$ cat src/rtl/adc_serial_multi_pkg.sv
// Shared types and elaboration helpers for the multi-channel serial ADC reader.
// Optional feature macro used by this design: ADC_AVG_EN (per-channel frame averaging).
package adc_serial_pkg;

    typedef enum logic [1:0] {
        IDLE,
        SETUP,
        SHIFT,
        CONV
    } adc_state_e;

    // Total clk cycles from SETUP entry to the next SETUP entry while running.
    function automatic int unsigned frame_cycles(input int unsigned data_w,
                                                 input int unsigned clk_div,
                                                 input int unsigned conv_cycles);
        return clk_div * (1 + 2 * data_w) + conv_cycles;
    endfunction

    // Width of a counter that runs 0..n-1 (never narrower than one bit).
    function automatic int unsigned cnt_width(input int unsigned n);
        return (n <= 2) ? 1 : $clog2(n);
    endfunction

    function automatic bit params_ok(input int unsigned ch_num,
                                     input int unsigned data_w,
                                     input int unsigned clk_div,
                                     input int unsigned conv_cycles,
                                     input int unsigned avg_log2);
        return (ch_num >= 1) && (ch_num <= 8) &&
               (data_w >= 4) && (data_w <= 16) &&
               (clk_div >= 1) && (conv_cycles >= 1) &&
               (avg_log2 >= 1) && (avg_log2 <= 4);
    endfunction

endpackage

$ cat src/rtl/adc_serial_multi_if.sv
// ADC pins plus the result valid/ready handshake, bundled for the reader top.
// The master modport is the reader; the slave modport is the ADC/consumer side.
interface adc_serial_multi_if #(
    parameter int unsigned CH_NUM = 4,
    parameter int unsigned DATA_W = 8
) ();
    logic                       en;
    logic [CH_NUM-1:0]          AD_DO;
    logic                       AD_CS;
    logic                       AD_CLK;
    logic [CH_NUM*DATA_W-1:0]   data_out;
    logic                       data_valid;
    logic                       data_ready;
    logic                       overrun;

    modport master (
        input  en, AD_DO, data_ready,
        output AD_CS, AD_CLK, data_out, data_valid, overrun
    );

    modport slave (
        output en, AD_DO, data_ready,
        input  AD_CS, AD_CLK, data_out, data_valid, overrun
    );
endinterface

$ cat src/rtl/adc_serial_multi_shift_ch.sv
// One channel of the serial ADC reader: MSB-first shift register and, when
// ADC_AVG_EN is defined, a frame accumulator that yields a truncated mean.
module adc_shift_ch #(
    parameter int unsigned DATA_W = 8
`ifdef ADC_AVG_EN
    ,
    parameter int unsigned AVG_LOG2 = 2
`endif
) (
    input  logic              clk,
    input  logic              rst,
    input  logic              sd,         // serial data from this channel's ADC
    input  logic              shift_en,   // AD_CLK rising this cycle
    input  logic              pub,        // frame complete this cycle
    input  logic              clr,        // run stopping; drop any partial state
    output logic [DATA_W-1:0] result,
    output logic              res_valid   // result is to be published this cycle
);

    logic [DATA_W-1:0] sh_q;

    // Capture one bit per AD_CLK rise; start each frame from a clean register.
    always_ff @(posedge clk) begin
        if (rst || pub || clr) begin
            sh_q <= '0;
        end else if (shift_en) begin
            sh_q <= {sh_q[DATA_W-2:0], sd};
        end
    end

`ifdef ADC_AVG_EN
    localparam int unsigned ACC_W = DATA_W + AVG_LOG2;

    logic [ACC_W-1:0]    acc_q;
    logic [ACC_W-1:0]    sum;
    logic [AVG_LOG2-1:0] grp_q;
    logic                grp_last;

    // Running sum including the frame that is completing now.
    always_comb begin
        sum       = acc_q + {{AVG_LOG2{1'b0}}, sh_q};
        grp_last  = &grp_q;
        result    = sum[ACC_W-1:AVG_LOG2];
        res_valid = pub && grp_last;
    end

    // Accumulate frames; restart the group after it publishes or the run stops.
    always_ff @(posedge clk) begin
        if (rst || clr) begin
            acc_q <= '0;
            grp_q <= '0;
        end else if (pub) begin
            if (grp_last) begin
                acc_q <= '0;
                grp_q <= '0;
            end else begin
                acc_q <= sum;
                grp_q <= grp_q + 1'b1;
            end
        end
    end
`else
    // Every completed frame publishes its raw sample.
    always_comb begin
        result    = sh_q;
        res_valid = pub;
    end
`endif

endmodule

$ cat src/rtl/adc_serial_multi.sv
// Multi-channel serial ADC reader: one shared AD_CS/AD_CLK pair, CH_NUM data
// lines captured in parallel, results offered on a valid/ready handshake.
// Optional feature: define ADC_AVG_EN to publish the mean of 2**AVG_LOG2 frames.
module adc_serial_multi
    import adc_serial_pkg::*;
#(
    parameter int unsigned CH_NUM      = 4,
    parameter int unsigned DATA_W      = 8,
    parameter int unsigned CLK_DIV     = 1,
    parameter int unsigned CONV_CYCLES = 22,
    parameter int unsigned AVG_LOG2    = 2
) (
    input logic              clk,
    input logic              rst,
    adc_serial_multi_if.master bus
);

    localparam int unsigned CNT_MAX = (CLK_DIV > CONV_CYCLES) ? CLK_DIV : CONV_CYCLES;
    localparam int unsigned CNT_W   = cnt_width(CNT_MAX);
    localparam int unsigned BIT_W   = cnt_width(DATA_W);

    if (!params_ok(CH_NUM, DATA_W, CLK_DIV, CONV_CYCLES, AVG_LOG2)) begin : g_param_err
        $error("adc_serial_multi: parameter out of range");
    end

    adc_state_e                state_q;
    logic [CNT_W-1:0]          cnt_q;
    logic [BIT_W-1:0]          bit_q;
    logic                      cs_q;
    logic                      sclk_q;
    logic [CH_NUM*DATA_W-1:0]  data_q;
    logic                      valid_q;
    logic                      ovr_q;

    logic                      div_end;
    logic                      conv_end;
    logic                      bit_end;
    logic                      shift_en;
    logic                      frame_done;
    logic                      to_idle;
    logic                      publish;
    logic [DATA_W-1:0]         ch_result [CH_NUM];
    logic [CH_NUM-1:0]         ch_rvalid;

    // Phase-end decodes and the per-frame strobes shared by all channels.
    always_comb begin
        div_end    = (cnt_q == CNT_W'(CLK_DIV - 1));
        conv_end   = (cnt_q == CNT_W'(CONV_CYCLES - 1));
        bit_end    = (bit_q == BIT_W'(DATA_W - 1));
        shift_en   = (state_q == SHIFT) && div_end && !sclk_q;
        frame_done = (state_q == SHIFT) && div_end && sclk_q && bit_end;
        to_idle    = (state_q == CONV) && conv_end && !bus.en;
        publish    = &ch_rvalid;
    end

    // Frame sequencer; AD_CS and AD_CLK are updated on the same edge as the state.
    always_ff @(posedge clk) begin
        if (rst) begin
            state_q <= IDLE;
            cnt_q   <= '0;
            bit_q   <= '0;
            cs_q    <= 1'b1;
            sclk_q  <= 1'b0;
        end else begin
            unique case (state_q)
                IDLE: begin
                    cnt_q <= '0;
                    if (bus.en) begin
                        state_q <= SETUP;
                        cs_q    <= 1'b0;
                    end
                end
                SETUP: begin
                    if (div_end) begin
                        state_q <= SHIFT;
                        cnt_q   <= '0;
                        bit_q   <= '0;
                        sclk_q  <= 1'b0;
                    end else begin
                        cnt_q <= cnt_q + 1'b1;
                    end
                end
                SHIFT: begin
                    if (!div_end) begin
                        cnt_q <= cnt_q + 1'b1;
                    end else begin
                        cnt_q <= '0;
                        if (!sclk_q) begin
                            sclk_q <= 1'b1;
                        end else if (bit_end) begin
                            state_q <= CONV;
                            cs_q    <= 1'b1;
                            sclk_q  <= 1'b0;
                        end else begin
                            sclk_q <= 1'b0;
                            bit_q  <= bit_q + 1'b1;
                        end
                    end
                end
                CONV: begin
                    if (!conv_end) begin
                        cnt_q <= cnt_q + 1'b1;
                    end else begin
                        cnt_q <= '0;
                        if (bus.en) begin
                            state_q <= SETUP;
                            cs_q    <= 1'b0;
                        end else begin
                            state_q <= IDLE;
                        end
                    end
                end
            endcase
        end
    end

    for (genvar c = 0; c < CH_NUM; c++) begin : g_ch
        adc_shift_ch #(
            .DATA_W   (DATA_W)
`ifdef ADC_AVG_EN
            ,
            .AVG_LOG2 (AVG_LOG2)
`endif
        ) u_ch (
            .clk       (clk),
            .rst       (rst),
            .sd        (bus.AD_DO[c]),
            .shift_en  (shift_en),
            .pub       (frame_done),
            .clr       (to_idle),
            .result    (ch_result[c]),
            .res_valid (ch_rvalid[c])
        );
    end

    // Output holding register: a publish always wins over a same-cycle accept.
    always_ff @(posedge clk) begin
        if (rst) begin
            data_q  <= '0;
            valid_q <= 1'b0;
            ovr_q   <= 1'b0;
        end else begin
            ovr_q <= publish && valid_q && !bus.data_ready;
            if (publish) begin
                for (int c = 0; c < CH_NUM; c++) begin
                    data_q[c*DATA_W +: DATA_W] <= ch_result[c];
                end
                valid_q <= 1'b1;
            end else if (valid_q && bus.data_ready) begin
                valid_q <= 1'b0;
            end
        end
    end

    assign bus.AD_CS      = cs_q;
    assign bus.AD_CLK     = sclk_q;
    assign bus.data_out   = data_q;
    assign bus.data_valid = valid_q;
    assign bus.overrun    = ovr_q;

endmodule
$ cat src/flat_wrapper.sv
// flat-port wrapper written by rule: the top's interface ports become plain ports
module adc_serial_multi_flat import adc_serial_pkg::*;
#(
    parameter int unsigned CH_NUM      = 4,
    parameter int unsigned DATA_W      = 8,
    parameter int unsigned CLK_DIV     = 1,
    parameter int unsigned CONV_CYCLES = 22,
    parameter int unsigned AVG_LOG2    = 2
)
  (clk, rst, bus_en, bus_AD_DO, bus_data_ready, bus_AD_CS, bus_AD_CLK, bus_data_out, bus_data_valid, bus_overrun);
  adc_serial_multi_if #(.CH_NUM(CH_NUM), .DATA_W(DATA_W)) bus_i ();
  input logic clk;
  input logic rst;
  input wire logic [$bits(bus_i.en)-1:0] bus_en;
  input wire logic [$bits(bus_i.AD_DO)-1:0] bus_AD_DO;
  input wire logic [$bits(bus_i.data_ready)-1:0] bus_data_ready;
  output wire logic [$bits(bus_i.AD_CS)-1:0] bus_AD_CS;
  output wire logic [$bits(bus_i.AD_CLK)-1:0] bus_AD_CLK;
  output wire logic [$bits(bus_i.data_out)-1:0] bus_data_out;
  output wire logic [$bits(bus_i.data_valid)-1:0] bus_data_valid;
  output wire logic [$bits(bus_i.overrun)-1:0] bus_overrun;
  assign bus_i.en = bus_en;
  assign bus_i.AD_DO = bus_AD_DO;
  assign bus_i.data_ready = bus_data_ready;
  assign bus_AD_CS = bus_i.AD_CS;
  assign bus_AD_CLK = bus_i.AD_CLK;
  assign bus_data_out = bus_i.data_out;
  assign bus_data_valid = bus_i.data_valid;
  assign bus_overrun = bus_i.overrun;
  adc_serial_multi #(.CH_NUM(CH_NUM), .DATA_W(DATA_W), .CLK_DIV(CLK_DIV), .CONV_CYCLES(CONV_CYCLES), .AVG_LOG2(AVG_LOG2)) u_core (.clk(clk), .rst(rst), .bus(bus_i));
endmodule
$ cat config.mk
export PLATFORM = asap7
export DESIGN_NAME = adc_serial_multi_flat
export DESIGN_NICKNAME = d
export VERILOG_FILES = /design/src/rtl/adc_serial_multi_pkg.sv /design/src/rtl/adc_serial_multi_if.sv /design/src/rtl/adc_serial_multi_shift_ch.sv /design/src/rtl/adc_serial_multi.sv /design/src/flat_wrapper.sv
export SDC_FILE = /design/constraint.sdc
export NUM_CORES = 1
export LEC_CHECK = 0
export BUFFER_PORTS_ARGS = -buffer_cell BUFx2_ASAP7_75t_R
export CAP_MARGIN = 10
export CORE_UTILIZATION = 60
export CORNER = WC
export DETAILED_ROUTE_END_ITERATION = 10
export PLACE_DENSITY = 0.83
export SYNTH_ARGS = -nofsm -noshare
export SYNTH_HDL_FRONTEND = slang
export SYNTH_HIERARCHICAL = 1
export SYNTH_MINIMUM_KEEP_SIZE = 0
export SYNTH_SLANG_ARGS = --single-unit
$ cat constraint.sdc
# times in ps, capacitances in fF
create_clock -name clk -period 1090 [get_ports clk]
set_input_delay 218 -clock clk [delete_from_list [all_inputs] [get_ports clk]]
set_output_delay 218 -clock clk [all_outputs]
set_load 0.5 [all_outputs]
==> impl_metrics.yaml <==
global_routing:
  grt_start_max_net_pins: 67
  groute.usage.overall_pct: 6.71
  globalRoute.totalOverflow: 0
  grt_busiest_layer: "M2"
  first_global_vias: 2922
  grt.m2_usage_pct: 15.4
  grt_use_m4_pct: 2.90
  m3_usage_pct: 12.7
  grt_pass1_wl_um: 1230
routing:
  drt_first_iter_violations: 56
  route.m4.wl_um: 50
  post_drt_via_cell_ratio: 6.32
  number_of_nets_still_failing_antenna_checks_after_routing: 0
  wire_per_inst_um: 1.47
  dr_wl_m3_um: 333
  post-route-drc-count: 0
  via_count: 3076
  wirelength_m2_um: 313
  drt_wl_total_um: 717
  drt_pre_antenna_iters: 2
place:
  routability_cong: 0.520
  half_perimeter_wire_length_after_detailed_placement_um: 485
  place.port_buffers: 43
clock_network:
  cts_tree: "built"
  post_cts_hold_buffer_count: 0
  path_clk_slew_ps: 61
  clock_path_buffers: 2
  ctsHtreeMaxLevel: 3
  post_cts_resized: 0
  root_buffer_master: "BUFx2_ASAP7_75t_R"
  post-cts-setup-buffer-count: 0
  worstSkewPairLatency_ps: 98
  cts_made_buffers: 9
  clock_sinks: 78
layout:
  layout.cells.most_common: "DFFHQNx1_ASAP7_75t_R"
  area_growth_pct: -2.57
  antenna_cells: 0
  final_stage_net_count: 420
  final_cell_mix: "DFFHQNx1_ASAP7_75t_R (78), INVx1_ASAP7_75t_R (77), NAND2x1_ASAP7_75t_R (61), OA211x2_ASAP7_75t_R (61), BUFx2_ASAP7_75t_R (53)"
  fill_cells: 487
  drive_above_1_share_pct: 36.9
timing:
  tightestPinTransition_ps: 221
  pins_over_their_slew_limit: 0
  highest_clock_rate_mhz: 1600
  layout_min_cycle_time_ps: 624
  hold_violations: 0
  clock_skew_ps: 9.77
  report.final.setup_viol: 0
  timing.max_slew.rel_slack_pct: 31.0
  post-route-period-util_pct: 57.3
  holdWs_ps: 85.8
  setup_total_negative_slack_ps: 0
  rsz0062_at_grt: "false"
setup_path:
  critical_path.max_fanout: 48
  setup.worst_path.start_class: "flop"
  crit_start: "u_core/state_q[1]"
  worst-endpoint-arrival_ps: 702
  crit_path_frequent_cell: "AND2x2_ASAP7_75t_R"
  slowest_delay_ps: 143
  timing.critical_path.buf_inv: 2
  r2r_slack_ps: 466
  critPathCapture: "u_core/g_ch[0].u_ch/result[0]"
  r2r_cells: 6
  critical-path-top-delay-family: "simple AND/OR/NAND/NOR gates"
  critical_path_depth: 6
  worstSetupPathType: "reg2reg"
  crit_chain: "INVx1 -> AND2x2 -> AND3x1 -> BUFx3 -> AND2x2 -> OA21x2"
  cp.required_ps: 1168
  slowest_stage: "BUFx3_ASAP7_75t_R"
  regToRegStartpoint: "u_core/state_q[1]"
  endpoint_kind: "flop"
  worstReg2RegEnd: "u_core/g_ch[0].u_ch/result[0]"
floorplanning:
  floorplan.die.height_um: 11.6
  initial_utilization_pct: 61.5
  fp.dieArea_um2: 135
  io_pins: 44
  rows: 35
  core_area_um2: 90.3
  die_width_um: 11.6
synthesis:
  syn_avg_cell_area_um2: 0.125
  yosysUniqueCellTypes: 30
  synth_warnings: 37
  synth_nets: 452
  flip_flop_and_latch_count_after_synthesis: 78
  synth.yosys.seq_area_share_pct: 40.9
  synthesis.instances: 444
  synth.cell_area_um2: 55.6
power_and_ir_drop:
  design_power_total_uw: 127
  power_leakage_uw: 0.722
  worst_ir_drop_vdd_mv: 0.701
  powerDensity_nw_per_um2: 2340
worst_hold_path:
  timing.hold.worst.class: "reg2reg"
flow_run:
  cap_violations: 0
outcome:
  outcome: "completed"
## flip-flops by register name, indices dropped and copies added (netlist names)
name / count
u_core/bus.overrun: 1
u_core/cnt_q: 5
u_core/bit_q: 3
u_core/state_q: 2
u_core/bus.data_out: 32
u_core/bus.AD_CLK: 1
u_core/g_ch.u_ch/result: 32
u_core/bus.data_valid: 1
u_core/bus.AD_CS: 1
## cell usage after synthesis
cell                  number  area share, %
NAND2x2_ASAP7_75t_R        4            1.0
INVx1_ASAP7_75t_R         77            6.1
AND3x1_ASAP7_75t_R         9            1.4
AND2x2_ASAP7_75t_R        11            1.7
OR3x1_ASAP7_75t_R          5           0.79
DFFHQNx1_ASAP7_75t_R      78             41
OAI22x1_ASAP7_75t_R        1           0.26
NAND2x1_ASAP7_75t_R       61            9.6
NOR3x1_ASAP7_75t_R         5            1.4
NAND3x1_ASAP7_75t_R        2           0.58
BUFx3_ASAP7_75t_R          1           0.16
OA211x2_ASAP7_75t_R       61             13
NOR2x1_ASAP7_75t_R         8            1.3
XOR2x2_ASAP7_75t_R         2           0.58
OA21x2_ASAP7_75t_R        10            1.8
OR5x1_ASAP7_75t_R          2           0.42
BUFx12f_ASAP7_75t_R        8            3.8
AND4x1_ASAP7_75t_R         2           0.37
BUFx2_ASAP7_75t_R         74            9.7
OAI21x1_ASAP7_75t_R        1           0.21
OR3x2_ASAP7_75t_R          1           0.18
OR4x1_ASAP7_75t_R          2           0.37
AOI21x1_ASAP7_75t_R        3           0.63
AO21x1_ASAP7_75t_R         3           0.47
BUFx6f_ASAP7_75t_R         6            1.6
AOI211x1_ASAP7_75t_R       1           0.31
AND5x1_ASAP7_75t_R         1           0.21
AO32x1_ASAP7_75t_R         2           0.42
AND5x2_ASAP7_75t_R         1           0.52
OR2x2_ASAP7_75t_R          2           0.31
## worst min path at each step
stage | start | endpoint | cells past startpoint | slack [ps]
after floorplan | u_core/bit_q[2] | u_core/bit_q[2] | 1 | 81
after global placement | u_core/bit_q[2] | u_core/bit_q[2] | 1 | 85
after detailed placement | u_core/bit_q[2] | u_core/bit_q[2] | 1 | 85
after CTS | u_core/bit_q[2] | u_core/bit_q[2] | 1 | 86
after global routing | u_core/bit_q[2] | u_core/bit_q[2] | 1 | 89
final | u_core/bit_q[2] | u_core/bit_q[2] | 1 | 86
## per-stage QoR
stage	utilization [%]	area (um2)	worst slack [ps]	cells
finish	59.9	54.1	466	487
global route	59.9	54.1	441	487
global placement	58.2	52.6	479	471
detailed placement	58.2	52.6	468	471
floorplan	-	55.6	503	444
CTS	59.9	54.1	470	487
## cell type report
type | instances | area (um2) | area share [%]
tap | 70 | 2.04 | 3.77
timing repair buffer | 46 | 3.41 | 6.30
sequential | 78 | 22.7 | 42.0
clock inverter | 3 | 0.277 | 0.512
clock buffer | 13 | 1.30 | 2.40
multi-input combinational | 200 | 21.0 | 38.8
inverter | 77 | 3.37 | 6.22
## where the power goes
group	total [uW]	internal (uW)	switching (uW)	leakage (uW)
combinational	13.6	6.36	6.79	0.496
clock	39.6	16.5	23.1	0.0253
sequential	73.5	70.9	2.45	0.201
total	127	93.7	32.3	0.722
## cell families after synthesis
group | share of synthesized area [%]
flip-flops | 40.9
buffers and inverters | 21.3
AO/OA/AOI/OAI | 17.0
XOR/XNOR | 0.577
AND/OR/NAND/NOR | 20.3
## routing by layer
metal	share of wire, %	up-vias
M7	0	-
M6	0	0
M5	2.6	0
M4	7.0	30
M3	46	120
M2	44	1630
M1	-	1296
No activity file was read; power rests on OpenSTA's default activity.
